===== config.mk =====
export PLATFORM = ihp-sg13g2
export DESIGN_NAME = fifo_wr_feeder
export DESIGN_NICKNAME = d
export VERILOG_FILES = /design/src/rtl/fifo_wr_feeder.sv
export SDC_FILE = /design/constraint.sdc
export NUM_CORES = 1
export LEC_CHECK = 0
export BUFFER_PORTS_ARGS = -buffer_cell sg13g2_buf_2
export CORE_MARGIN = 17
export CORE_UTILIZATION = 45
export CTS_CLUSTER_SIZE = 5
export DETAILED_ROUTE_END_ITERATION = 10
export GPL_ROUTABILITY_DRIVEN = 0
export PLACE_DENSITY_LB_ADDON = 0.2
export REMOVE_ABC_BUFFERS = 1
export SYNTH_ARGS = -nofsm -noshare
export SYNTH_HDL_FRONTEND = slang
export SYNTH_SLANG_ARGS = --single-unit

===== constraint.sdc =====
create_clock -name wclk -period 1.5 [get_ports wclk]
set_clock_uncertainty 0.15 [all_clocks]
set_input_delay 0.3 -clock wclk [delete_from_list [all_inputs] [get_ports wclk]]
set_output_delay 0.3 -clock wclk [all_outputs]
set_load 0.01 [all_outputs]

===== src/rtl/fifo_wr_feeder.sv =====
// Write-side feeder for the async FIFO: 2-entry skid buffer, throttle FSM, sw_rst sequencer.
// Build option FIFO_WR_FEEDER_STATS_EN adds saturating write/stall counters.
module fifo_wr_feeder #(
  parameter int DATA_WIDTH    = 32,
  parameter int LEVEL_WIDTH   = 6,
  parameter int SW_RST_CYCLES = 4,
  parameter int CNT_WIDTH     = 16
) (
  input  logic                   wclk,
  input  logic                   hw_rst,
  input  logic                   s_valid,
  input  logic [DATA_WIDTH-1:0]  s_data,
  input  logic                   s_last,
  output logic                   s_ready,
  input  logic                   sw_rst_req,
  output logic [DATA_WIDTH-1:0]  wdata,
  output logic                   write_enable,
  output logic                   sw_rst,
  input  logic                   wfull,
  input  logic                   wr_almost_ful,
  input  logic [LEVEL_WIDTH-1:0] wr_level,
  output logic                   busy,
  output logic [CNT_WIDTH-1:0]   words_written,
  output logic [CNT_WIDTH-1:0]   stall_cycles
);

  typedef enum logic [1:0] {
    IDLE, STREAM, THROTTLE, FLUSH
  } state_t;

  localparam int FW =
    (SW_RST_CYCLES > 1) ? $clog2(SW_RST_CYCLES) : 1;
  localparam logic [FW-1:0] FLAST = FW'(SW_RST_CYCLES - 1);

  state_t state, state_nx;
  state_t ret, ret_nx;
  state_t pkt;
  logic [FW-1:0] fcnt, fcnt_nx;

  logic [DATA_WIDTH:0] e0, e1;
  logic [1:0] count;
  logic run;
  logic push, pop;
  logic unused;

  assign s_ready = run && (count != 2'd2) &&
                   (state == IDLE || state == STREAM);
  assign write_enable = (count != 2'd0) && !wfull &&
                        (state != FLUSH);
  assign wdata = (count != 2'd0) ? e0[DATA_WIDTH:1] : '0;
  assign sw_rst = (state == FLUSH);
  assign busy = (state != IDLE) || (count != 2'd0);
  assign push = s_valid && s_ready;
  assign pop = write_enable;

  always_comb begin
    state_nx = state;
    ret_nx = ret;
    fcnt_nx = fcnt;
    pkt = state;
    unique case (1'b1)
      (state == IDLE || state == STREAM): begin
        if (push) pkt = s_last ? IDLE : STREAM;
        if (wr_almost_ful) begin
          state_nx = THROTTLE;
          ret_nx = pkt;
        end else begin
          state_nx = pkt;
        end
      end
      (state == THROTTLE): begin
        if (!wr_almost_ful) state_nx = ret;
      end
      (state == FLUSH): begin
        fcnt_nx = fcnt + 1'b1;
        if (fcnt == FLAST) begin
          state_nx = IDLE;
          fcnt_nx = '0;
        end
      end
    endcase
    // software reset overrides everything, including a re-request mid-flush
    if (sw_rst_req) begin
      state_nx = FLUSH;
      fcnt_nx = '0;
    end
  end

  always_ff @(posedge wclk) begin
    if (!hw_rst) begin
      state <= IDLE;
      ret <= IDLE;
      fcnt <= '0;
      run <= 1'b0;
    end else begin
      state <= state_nx;
      ret <= ret_nx;
      fcnt <= fcnt_nx;
      run <= 1'b1;
    end
  end

  always_ff @(posedge wclk) begin
    if (!hw_rst || sw_rst_req) begin
      count <= 2'd0;
      e0 <= '0;
      e1 <= '0;
    end else begin
      unique case (1'b1)
        (push && pop): begin
          if (count == 2'd1) begin
            e0 <= {s_data, s_last};
          end else begin
            e0 <= e1;
            e1 <= {s_data, s_last};
          end
        end
        (pop && !push): begin
          e0 <= e1;
          count <= count - 2'd1;
        end
        (push && !pop): begin
          if (count == 2'd0) e0 <= {s_data, s_last};
          else e1 <= {s_data, s_last};
          count <= count + 2'd1;
        end
        (!push && !pop): ;
      endcase
    end
  end

`ifdef FIFO_WR_FEEDER_STATS_EN
  logic [CNT_WIDTH-1:0] ww_q, st_q;

  always_ff @(posedge wclk) begin
    if (!hw_rst || sw_rst_req) begin
      ww_q <= '0;
      st_q <= '0;
    end else begin
      if (write_enable && ww_q != '1) ww_q <= ww_q + 1'b1;
      if (count != 2'd0 && wfull && st_q != '1)
        st_q <= st_q + 1'b1;
    end
  end

  assign words_written = ww_q;
  assign stall_cycles = st_q;
`else
  assign words_written = '0;
  assign stall_cycles = '0;
`endif

  // the level and the head's last flag have no consumer here
  assign unused = ^{wr_level, e0[0]};

endmodule


# Word-level counts from Yosys, hierarchy flattened
# Index checks and enable logic that the tools add are counted.
# word_totals
reg_bits	75
in_bits	45
out_inout_bits	68
wordCells	67
# op_classes
add_sub_neg	3
n_eq_ne	12
mux	17
n_bitwise	1
reduce_logical	27
# ops
op	count
$mux W33	4
$pmux W33 S3	1
$pmux W33 S2	1
$mux W32	1
$mux W2	6
$logic_and A1 B1 Y1	8
$ne A2 B2 Y1 const B	4
$reduce_bool A2 Y1	4
$eq A2 B2 Y1 const B	3
$pmux W2 S3	1
$reduce_and A2 Y1	3
$add A2 B1 Y2 const B	2
$eq A2 B1 Y1 const B	2
$logic_not A1 Y1	4
$logic_not A2 Y1	2
$pmux W2 S2	1
$logic_or A1 B1 Y1	3
$ne A3 B2 Y1 const B	1
$ne A3 B3 Y1 const B	1
$reduce_and A3 Y1	1
$reduce_bool A3 Y1	1
$mux W1	2
$ne A2 B1 Y1 const B	1
$reduce_or A2 Y1	1
other kinds (2)	2

# Logic depth before layout (Yosys ltp)
# Gate-level depths: netlist of the first run.
# depth
word_depth	8
mapped_depth	8
depth_no_buf	5

# Least setup slack after synthesis of the first run
# No wires, ideal clock.
# synth_path
kind	register to register
start	register count[0]
end	register e0[10]
setup_ns	0.136
arrival_ns	1.010
required_time_ns	1.214
path_slack_ns	0.204
stages_incl_launch_ff	8
n_path_buf	2
period_less_slack_ns	1.296
path_cell_list	dfrbpq_1 nand2b_1 nand4_1 a22oi_1 buf_4 buf_8 nor3_2 nor4_2
# synth_via
elab_chain_cells	8
word_cells_on_any_way	19
classes_between	3 x eq/ne; 2 x mux; 14 x reduce/logical
# synth_lines
element	line	rtl
start, declared	41	logic [1:0] count;
start signal, assigned	120	count <= count - 2'd1;
start signal, assigned	125	count <= count + 2'd1;
$ne A2 B2 Y1	46	assign s_ready = run && (count != 2'd2) &&
$logic_and A1 B1 Y1 (2 in series)	46	
$logic_and A1 B1 Y1	53	assign push = s_valid && s_ready;
$logic_not A1 Y1	-	
$logic_and A1 B1 Y1	118	(pop && !push): begin
$reduce_bool A3 Y1 (no source line)	-	
$reduce_and A2 Y1 (no source line)	-	
end signal, assigned	112	e0 <= {s_data, s_last};
end signal, assigned	123	if (count == 2'd0) e0 <= {s_data, s_last};
end, declared	40	logic [DATA_WIDTH:0] e0, e1;
# Parallel ways exist; a longest one is shown, timed or not.
# A chain may end at the register's enable or synchronous reset.

# Worst setup path in the final report of the first run
# layout_path
start	register count[1]
end	output port wdata[10]
# layout_via
elab_chain_cells	2
# layout_lines
element	line	rtl
$reduce_bool A2 Y1	50	assign wdata = (count != 2'd0) ? e0[DATA_WIDTH:1] : '0;
$mux W32	50	
end, declared	16	output logic [DATA_WIDTH-1:0] wdata,
# Every way passes these cells.

==> impl_metrics.env, run 1 <==
export IMPL_synthFlopType="dfrbpq_1"
export IMPL_hold_start="s_data[31]"
export IMPL_yosysTopAreaCellShare=0.465
export IMPL_htreeDepth=4
export IMPL_relSlewSlack=0.923
export IMPL_cts_sinks=73
export IMPL_clk_pin_slew_ns=0.03
export IMPL_drtIter0Drc=142
export IMPL_status="finished with violations"
export IMPL_synth_area_top_cells="dfrbpq_1 (47%), nor4_2 (9.1%), a21oi_1 (8.3%)"
export IMPL_grt_overflow=0
export IMPL_cp_required_ns=1.05
export IMPL_cts_buffer_depth=2
export IMPL_tap_cells=0
export IMPL_start_util=0.460
export IMPL_place_area_sq_mm=0.00926
export IMPL_violations="fanout limit"
export IMPL_tns_ns=0
export IMPL_numCtsBuffers=17
export IMPL_cp_data_arrival_time_ns=0.99
export IMPL_chipWidth_um=165
export IMPL_period_minus_slack_ns=1.44
export IMPL_syn_area_sq_mm=0.00769
export IMPL_final_nets=775
export IMPL_yosysTopAreaCell="dfrbpq_1"
export IMPL_finalPower_uw=4520
export IMPL_clock_latency_ns=0.33
export IMPL_synth_commonest_cells="dfrbpq_1 (73), a21oi_1 (70), nand2_1 (68)"
export IMPL_fmax_mhz=697
export IMPL_tightestPinTransition_ns=0.192
export IMPL_use_metal4=0.000170
export IMPL_core_sq_mm=0.0167
export IMPL_path_class="register to output port"
export IMPL_die_h_um=165
export IMPL_grt_setup_unrepaired="yes"
export IMPL_yosys_warnings=1
export IMPL_grt_usage=0.0802
export IMPL_synth_most_common_cell="dfrbpq_1"
export IMPL_powerDensity_mw_per_mm2=430
export IMPL_drv_cap=0
export IMPL_io_pins=113
export IMPL_worst_slack_ns=0.0645
export IMPL_cts_root_buf="buf_4"
export IMPL_yosysSeqAreaShare=0.465
export IMPL_drt_wirelength_per_cell_um=21.1
export IMPL_cts_tree="built"
export IMPL_dieArea_sq_mm=0.0271
export IMPL_rr_startpoint="count[1]$_SDFFE_PP0P_"
export IMPL_drv_fanout=1
export IMPL_antenna_found_initial=0
export IMPL_path_max_fanout=8
export IMPL_synth_cell_types=30
export IMPL_fin_crit_sh=0.957
export IMPL_grt_busiest_layer="Metal2"
export IMPL_hp_class="input port to register"
export IMPL_antennaDiodeCount=0
export IMPL_synth_cells=488
export IMPL_layout_drive_gt1_share=0.267
export IMPL_core_rowCount=34
export IMPL_syn_to_final_growth_pct=36.9
export IMPL_slew_violations=0
export IMPL_fill_cells=871
export IMPL_cp_start_kind="register"
export IMPL_grt_max_degree=17
export IMPL_final_area_sq_mm=0.0105
export IMPL_routed_via_count=3621
export IMPL_ant_nets=0
export IMPL_grt_pass1_vias=3926
export IMPL_io_buffers=74
export IMPL_setup_violations=0
export IMPL_synth_seq_cells=73
export IMPL_routed_wl_um=15500
export IMPL_drc=0
export IMPL_irDropWorstVdd_uv=4410
export IMPL_metal3_usage=0.117
export IMPL_dp_hpwl_um=12000
export IMPL_pre_cts_ws_ns=-0.0121
export IMPL_crit_path_start="count[1]$_SDFFE_PP0P_"
export IMPL_syn_area_per_cell_sq_um=15.7
export IMPL_vias_per_cell=4.93
export IMPL_grt_pass1_wl_um=24700
export IMPL_dr_pass1_iters=4
export IMPL_final_util=0.629
export IMPL_metal2_usage=0.215
export IMPL_p_leak_uw=0.454
export IMPL_crit_path_end_kind="output port"
export IMPL_final_hold_violation_count=0
## metrics by stage
stage / std cells / hold WS [ns]
floorplan: 517 / 0.105
global placement: 668 / 0.123
detailed placement: 668 / 0.124
CTS: 728 / 0.000755
global route: 735 / -0.00848
finish: 735 / 0.00933
## worst max-delay path: stages, from the launching register on
cell,delay (ns)
dfrbpq_2,0.19
nor2_2,0.11
buf_2,0.13
buf_8,0.09
nor2b_2,0.03
buf_2,0.08
## per-layer routing
| metal | part of all wire | up-vias | routed length (um) |
|---|---|---|---|
| Metal5 | 0 | - | 0 |
| Metal3 | 0.39 | 39 | 6100 |
| Metal4 | 0.017 | 0 | 257 |
| Metal2 | 0.59 | 1541 | 9150 |
| Metal1 | - | 2041 | - |
## cells in the final DEF (no fill, tap or decap), drive strengths merged
cell type    instances
buf                179
tiehi               73
dfrbpq              73
a21oi               71
nand2               68
nor2                37
and2                36
nor2b               34
nor3                34
nor4                32
tielo               32
dlygate4sd3         32
inv                 12
nand2b               5
mux2                 3
xnor2                3
nand4                2
a21o                 2
xor2                 2
or4                  1
nand3                1
a22oi                1
nand3b               1
or2                  1
## logic make-up (layout without fill, tap and decap cells)
| family | after synthesis | in the layout | synth area share |
|---|---|---|---|
| AOI/OAI and AO/OA | 74 | 74 | 0.0892 |
| buffers and inverters | 79 | 223 | 0.0885 |
| other | 2 | 105 | 0.00189 |
| DFF | 73 | 73 | 0.465 |
| and+or+nand+nor | 252 | 252 | 0.339 |
| muxes | 3 | 3 | 0.00708 |
| xor gates and xnor gates | 5 | 5 | 0.00944 |
## registers in the layout, indices dropped and copies added (netlist names)
name   cells
ret        2
count      2
run        1
e0        32
e1        32
fcnt       2
state      2
## cell type report
type	count	area, sq um	area share
clock buffers	17	392	0.0372
clock inverters	7	38.1	0.00362
inverters	5	29.0	0.00276
multi-input cells	334	3450	0.328
flip-flops and latches	73	3580	0.341
tie cells	105	762	0.0724
repair buffers	194	2270	0.216
## power breakdown
group,switching [uW],internal [uW]
Sequential,13.0,2680
Clock,545,817
Combinational,240,223
Total,799,3720
## timing repair
| item | 4_1_cts | 5_1_grt |
|---|---|---|
| pin swaps | 3 | 4 |
| gates resized for setup | 15 | 30 |
| hold buffers | 30 | 2 |
| setup buffers | 6 | 6 |
| setup endpoints to repair | 31 | 60 |
| hold endpoints to repair | 31 | 2 |
## path summary, 6_finish.rpt
check	end	slack, ns	cells after the start
setup reg to reg	e0[6]$_SDFFE_PP0P_	0.07	8
hold / removal	e1[32]$_SDFFE_PP0P_	0.009	3
hold reg to reg	ret[1]$_SDFFE_PN0P_	0.13	2
setup / recovery	wdata[10]	0.06	5
Note: power is estimated with default switching activity, not from simulation.
==> run 2, diff against run 1 <==
--- a/config.mk
+++ b/config.mk
@@ -13,5 +13,4 @@
 export GPL_ROUTABILITY_DRIVEN = 0
 export PLACE_DENSITY_LB_ADDON = 0.2
-export REMOVE_ABC_BUFFERS = 1
 export SYNTH_ARGS = -nofsm -noshare
 export SYNTH_HDL_FRONTEND = slang
==> constraint.sdc (replaced) <==
create_clock -name wclk -period 1.5 [get_ports wclk]
set_clock_uncertainty 0.15 [all_clocks]
set_input_delay 0 -clock wclk [delete_from_list [all_inputs] [get_ports wclk]]
set_output_delay 0 -clock wclk [all_outputs]
set_load 0.01 [all_outputs]
==> run 2 against run 1 <==
Against the previous run: the run still ends with fanout limit unresolved; cell count decreased by 1.2%; clock-buffer cell count unchanged; sequential power barely moved; maximum frequency up 1.6%; hold slack improved by 0.045 ns; utilization decreased by 1.5 points; first-iteration DRC count increased by 29%; flip-flop and latch count unchanged; clock power about the same; non-clock buffer count decreased by 9; sequential share of layout area up 0.80 points; worst setup slack improved by 0.023 ns; largest cell class unchanged; highest routed layer unchanged.
==> impl_metrics.env, run 2 (same netlist as run 1, synthesis figures left out) <==
export IMPL_status="finished with violations"
export IMPL_violations="fanout limit"
export IMPL_grt_usage=0.0794
export IMPL_cts_tree="built"
export IMPL_crit_top_cell="buf_2"
export IMPL_numCtsBuffers=17
export IMPL_routed_wl_um=15300
export IMPL_cp_data_arrival_time_ns=1.48
export IMPL_irDropWorstVdd_uv=5770
export IMPL_routed_via_count=3740
export IMPL_timing_critical_path_slowest_cell_delay_ns=0.21
export IMPL_cts_sinks=73
export IMPL_clk_pin_slew_ns=0.03
export IMPL_p_leak_uw=0.462
export IMPL_cts_root_buf="buf_4"
export IMPL_rr_startpoint="count[1]$_SDFFE_PP0P_"
export IMPL_whs_path_depth=3
export IMPL_drv_cap=0
export IMPL_grt_max_degree=17
export IMPL_grt_setup_unrepaired="yes"
export IMPL_htreeDepth=4
export IMPL_chipWidth_um=165
export IMPL_metal3_usage=0.120
export IMPL_reg_top3="e0 (32), e1 (32)"
export IMPL_start_util=0.460
export IMPL_period_minus_slack_ns=1.41
export IMPL_cp_start_kind="register"
export IMPL_setup_violations=0
export IMPL_hp_class="input port to register"
export IMPL_grt_pass1_vias=3907
export IMPL_final_nets=766
export IMPL_reg2reg_slack_ns=0.09
export IMPL_slew_violations=0
export IMPL_dr_pass1_iters=4
export IMPL_crit_family="simple AND/OR/NAND/NOR gates"
export IMPL_fmax_mhz=708
export IMPL_drv_fanout=1
export IMPL_final_common_cell="buf_2"
export IMPL_grt_overflow=0
export IMPL_powerDensity_mw_per_mm2=438
export IMPL_holdWs_ns=0.0544
export IMPL_tap_cells=0
export IMPL_path_class="register to register"
export IMPL_layout_drive_gt1_share=0.247
export IMPL_hold_start="hw_rst"
export IMPL_mostFrequentLayoutCells="buf_2 (97), tiehi (73), dfrbpq_1 (72)"
export IMPL_path_cells="nor2_2, nand4_1, buf_2, and2_1, buf_2, nor3_1, nor4_2"
export IMPL_drt_wirelength_per_cell_um=21.1
export IMPL_clock_latency_ns=0.34
export IMPL_worstHoldEndpoint="ret[0]$_SDFFE_PN0P_"
export IMPL_die_h_um=165
export IMPL_metal2_usage=0.206
export IMPL_grt_pass1_wl_um=24100
export IMPL_syn_to_final_growth_pct=33.6
export IMPL_core_rowCount=34
export IMPL_use_metal4=0.00238
export IMPL_cp_slowest_cell="dfrbpq_1"
export IMPL_dieArea_sq_mm=0.0271
export IMPL_fill_cells=886
export IMPL_dp_hpwl_um=11900
export IMPL_clkPwrFrac=0.304
export IMPL_combPwrFrac=0.098
export IMPL_power_switching_uw=794
export IMPL_antennaDiodeCount=0
export IMPL_drtIter0Drc=183
export IMPL_io_buffers=74
export IMPL_switching_share=0.176
export IMPL_grt_busiest_layer="Metal2"
export IMPL_pre_cts_ws_ns=-0.0835
export IMPL_vias_per_cell=5.15
export IMPL_tightestPinTransition_ns=0.295
export IMPL_relSlewSlack=0.882
export IMPL_ant_nets=0
export IMPL_finalPower_uw=4500
export IMPL_path_buf_inv=2
export IMPL_power_share_sequential=0.598
export IMPL_final_hold_violation_count=0
export IMPL_cts_buffer_depth=2
export IMPL_cp_required_ns=1.57
export IMPL_drc=0
export IMPL_path_max_fanout=8
export IMPL_r2r_end="e0[19]$_SDFFE_PP0P_"
export IMPL_crit_path_end_kind="register"
export IMPL_worst_slack_ns=0.0871
export IMPL_io_pins=113
export IMPL_p_int_uw=3700
export IMPL_antenna_found_initial=0
export IMPL_reg2reg_depth=7
export IMPL_fin_crit_sh=0.942
export IMPL_core_sq_mm=0.0167
run 2: per-stage QoR:
| stage | cell area (sq um) | std cells | util | TNS [ns] |
|---|---|---|---|---|
| 2_1_floorplan | 8430 | 591 | - | 0 |
| 3_3_place_gp | 9110 | 659 | 0.545 | 0 |
| 3_5_place_dp | 9110 | 659 | 0.545 | -1.44 |
| 4_1_cts | 10200 | 724 | 0.610 | 0 |
| 5_1_grt | 10300 | 726 | 0.614 | -0.160 |
| 6_report | 10300 | 726 | 0.614 | 0 |
run 2: worst max-delay path by stage:
stage / from / endpoint / slack, ns / cells after the start
after CTS: count[0]$_SDFFE_PP0P_ / e0[24]$_SDFFE_PP0P_ / 0.02 / 8
final: count[1]$_SDFFE_PP0P_ / e0[19]$_SDFFE_PP0P_ / 0.09 / 7
after global routing: run$_DFF_P_ / e0[23]$_SDFFE_PP0P_ / -0.03 / 8
after floorplan: count[0]$_SDFFE_PP0P_ / e0[10]$_SDFFE_PP0P_ / 0.20 / 7
after global placement: count[0]$_SDFFE_PP0P_ / e0[16]$_SDFFE_PP0P_ / 0.03 / 7
after detailed placement: count[0]$_SDFFE_PP0P_ / e0[15]$_SDFFE_PP0P_ / -0.08 / 7
run 2: layout make-up:
type / count / area [sq um] / share of cell area
inverters: 5 / 27.2 / 0.00265
multi-input cells: 334 / 3430 / 0.334
repair buffers: 185 / 2040 / 0.199
tie cells: 105 / 762 / 0.0742
flip-flops and latches: 73 / 3580 / 0.349
clock inverters: 7 / 38.1 / 0.00371
clock buffers: 17 / 392 / 0.0382
run 2: repair_timing:
item	4_1_cts	5_1_grt
gates resized for setup	1	16
setup buffers	2	2
endpoints found under the setup margin	31	44
hold buffers	39	0
hold endpoints to repair	73	0
pin swaps	3	4
run 2: power by group through the flow:
stage                     sequential, uW  clock (uW)  combinational [uW]
after floorplan                     2720           0                 269
final                               2690        1370                 441
after CTS                           2690        1400                 424
after global routing                2690        1500                 490
after detailed placement            2720           0                 359
after global placement              2720           0                 353
run 2: per-layer routing:
metal | vias up | wire (um)
Metal1 | 2021 | -
Metal5 | - | 0
Metal2 | 1621 | 8540
Metal3 | 98 | 6270
Metal4 | 0 | 520
run 2: worst register-to-register path: cells and delay by family (launching register included):
kind	cells	stage delay, ns
simple gates	5	0.63
flops	1	0.21
buf+inv	2	0.28
==> run 3, diff against run 2 <==
BUFFER_PORTS_ARGS = default   (was -buffer_cell sg13g2_buf_2)
DONT_BUFFER_PORTS = 1   (was default)
MAX_ROUTING_LAYER = Metal4   (was default)
==> run 3 against run 2 <==
Against the previous run: flip-flop and latch count stayed put; utilization shrank 3.3 points; global-route usage rose by 2.4 points; the flow still finishes with violations (fanout limit); design area fell by 5.3%; sequential share of layout area increased by 1.9 points.
==> impl_metrics.env, run 3 (same netlist as run 1, synthesis figures left out) <==
export IMPL_slew_violations=0
export IMPL_fin_crit_sh=0.965
export IMPL_final_util=0.582
export IMPL_start_util=0.460
export IMPL_antenna_found_initial=0
export IMPL_htreeDepth=4
export IMPL_holdWs_ns=0.0214
export IMPL_hold_start="s_data[14]"
export IMPL_mostFrequentLayoutCells="dfrbpq_1 (73), tiehi (73), a21oi_1 (69)"
export IMPL_grt_usage=0.104
export IMPL_routed_via_count=3494
export IMPL_antennaDiodeCount=0
export IMPL_worst_slack_ns=0.0520
export IMPL_clock_latency_ns=0.34
export IMPL_tap_cells=0
export IMPL_final_area_sq_mm=0.00972
export IMPL_cp_data_arrival_time_ns=1.49
export IMPL_syn_to_final_growth_pct=26.5
export IMPL_pre_cts_ws_ns=0.0593
export IMPL_powerDensity_mw_per_mm2=459
export IMPL_chipWidth_um=165
export IMPL_final_nets=700
export IMPL_numCtsBuffers=17
export IMPL_irDropWorstVdd_uv=3790
export IMPL_dp_hpwl_um=11400
export IMPL_relSlewSlack=0.910
export IMPL_drv_cap=0
export IMPL_tns_ns=0
export IMPL_core_rowCount=34
export IMPL_grt_overflow=0
export IMPL_reg_top3="e0 (32), e1 (32)"
export IMPL_clk_pin_slew_ns=0.03
export IMPL_grt_pass1_wl_um=22800
export IMPL_grt_pass1_vias=3627
export IMPL_status="finished with violations"
export IMPL_r2r_end="e0[11]$_SDFFE_PP0P_"
export IMPL_io_buffers=0
export IMPL_reg2reg_slack_ns=0.05
export IMPL_io_pins=113
export IMPL_path_max_fanout=7
export IMPL_grt_max_degree=17
export IMPL_layout_drive_gt1_share=0.145
export IMPL_cts_sinks=73
export IMPL_drc=0
export IMPL_cts_tree="built"
export IMPL_drv_fanout=1
export IMPL_dieArea_sq_mm=0.0271
export IMPL_p_leak_uw=0.490
export IMPL_core_sq_mm=0.0167
export IMPL_routed_wl_um=14800
export IMPL_dr_pass1_iters=4
export IMPL_cp_required_ns=1.55
export IMPL_fmax_mhz=691
export IMPL_die_h_um=165
export IMPL_place_area_sq_mm=0.00854
export IMPL_wl_metal4_um=307
export IMPL_drt_wirelength_per_cell_um=22.4
export IMPL_cts_root_buf="buf_4"
export IMPL_rr_startpoint="count[0]$_SDFFE_PP0P_"
export IMPL_cts_buffer_depth=2
export IMPL_routedLengthmetal2_um=8240
export IMPL_setup_violations=0
export IMPL_vias_per_cell=5.29
export IMPL_path_class="register to register"
export IMPL_reg2reg_depth=8
export IMPL_final_hold_violation_count=0
export IMPL_period_minus_slack_ns=1.45
export IMPL_ant_nets=0
export IMPL_crit_path_end_kind="register"
export IMPL_violations="fanout limit"
export IMPL_hp_class="input port to register"
export IMPL_tightestPinTransition_ns=0.227
export IMPL_worstHoldEndpoint="e1[15]$_SDFFE_PP0P_"
export IMPL_cp_start_kind="register"
export IMPL_whs_path_depth=3
export IMPL_drtIter0Drc=141
export IMPL_metal3_length_um=6220
==> run 3: metrics by stage <==
| stage | total power (uW) | instances |
|---|---|---|
| 6_report | 4460 | 660 |
| 5_1_grt | 4620 | 660 |
| 4_1_cts | 4480 | 655 |
| 3_5_place_dp | 3040 | 590 |
| 3_3_place_gp | 3040 | 590 |
| 2_1_floorplan | 2990 | 591 |
==> run 3: critical path: stages, from the launching register on <==
cell	delay [ns]
dfrbpq_1	0.22
nand2b_1	0.13
nand3_1	0.17
a22oi_1	0.17
buf_8	0.13
buf_8	0.08
buf_4	0.11
nor3_2	0.04
nor4_2	0.13
==> run 3: final cells by class <==
type                       instances  area, sq um
timing repair buffer             119         1490
sequential                        73         3580
fill                             915         7000
clock inverter                     7         38.1
inverter                           5         27.2
tie                              105          762
multi-input combinational        334         3430
clock buffer                      17          392
==> run 3: where the power goes <==
part / internal, uW / switching [uW] / total, uW
clock network: 817 / 531 / 1350
logic: 190 / 229 / 419
registers: 2680 / 12.6 / 2690
==> run 3: layer usage <==
metal	up-vias	part of all wire	global-route usage
Metal1	1887	-	-
Metal3	69	0.42	0.117
Metal4	0	0.021	0.000509
Metal5	-	0	-
Metal2	1538	0.56	0.189
==> run 3: repair_timing <==
action                     in CTS  in global routing
hold buffers                   41                  2
setup buffers                   0                  3
hold endpoints to repair       73                  2
resized for setup               0                  7
setup endpoints to repair       0                 45
==> run 3: worst max path at each step <==
stage,from,endpoint,slack (ns),depth (start not counted)
global route,count[0]$_SDFFE_PP0P_,e0[25]$_SDFFE_PP0P_,-0.04,6
floorplan,count[0]$_SDFFE_PP0P_,e0[10]$_SDFFE_PP0P_,0.20,7
detailed placement,count[0]$_SDFFE_PP0P_,e0[13]$_SDFFE_PP0P_,0.06,8
CTS,count[0]$_SDFFE_PP0P_,e0[2]$_SDFFE_PP0P_,0.03,8
finish,count[0]$_SDFFE_PP0P_,e0[11]$_SDFFE_PP0P_,0.05,8
global placement,count[0]$_SDFFE_PP0P_,e0[2]$_SDFFE_PP0P_,0.09,8
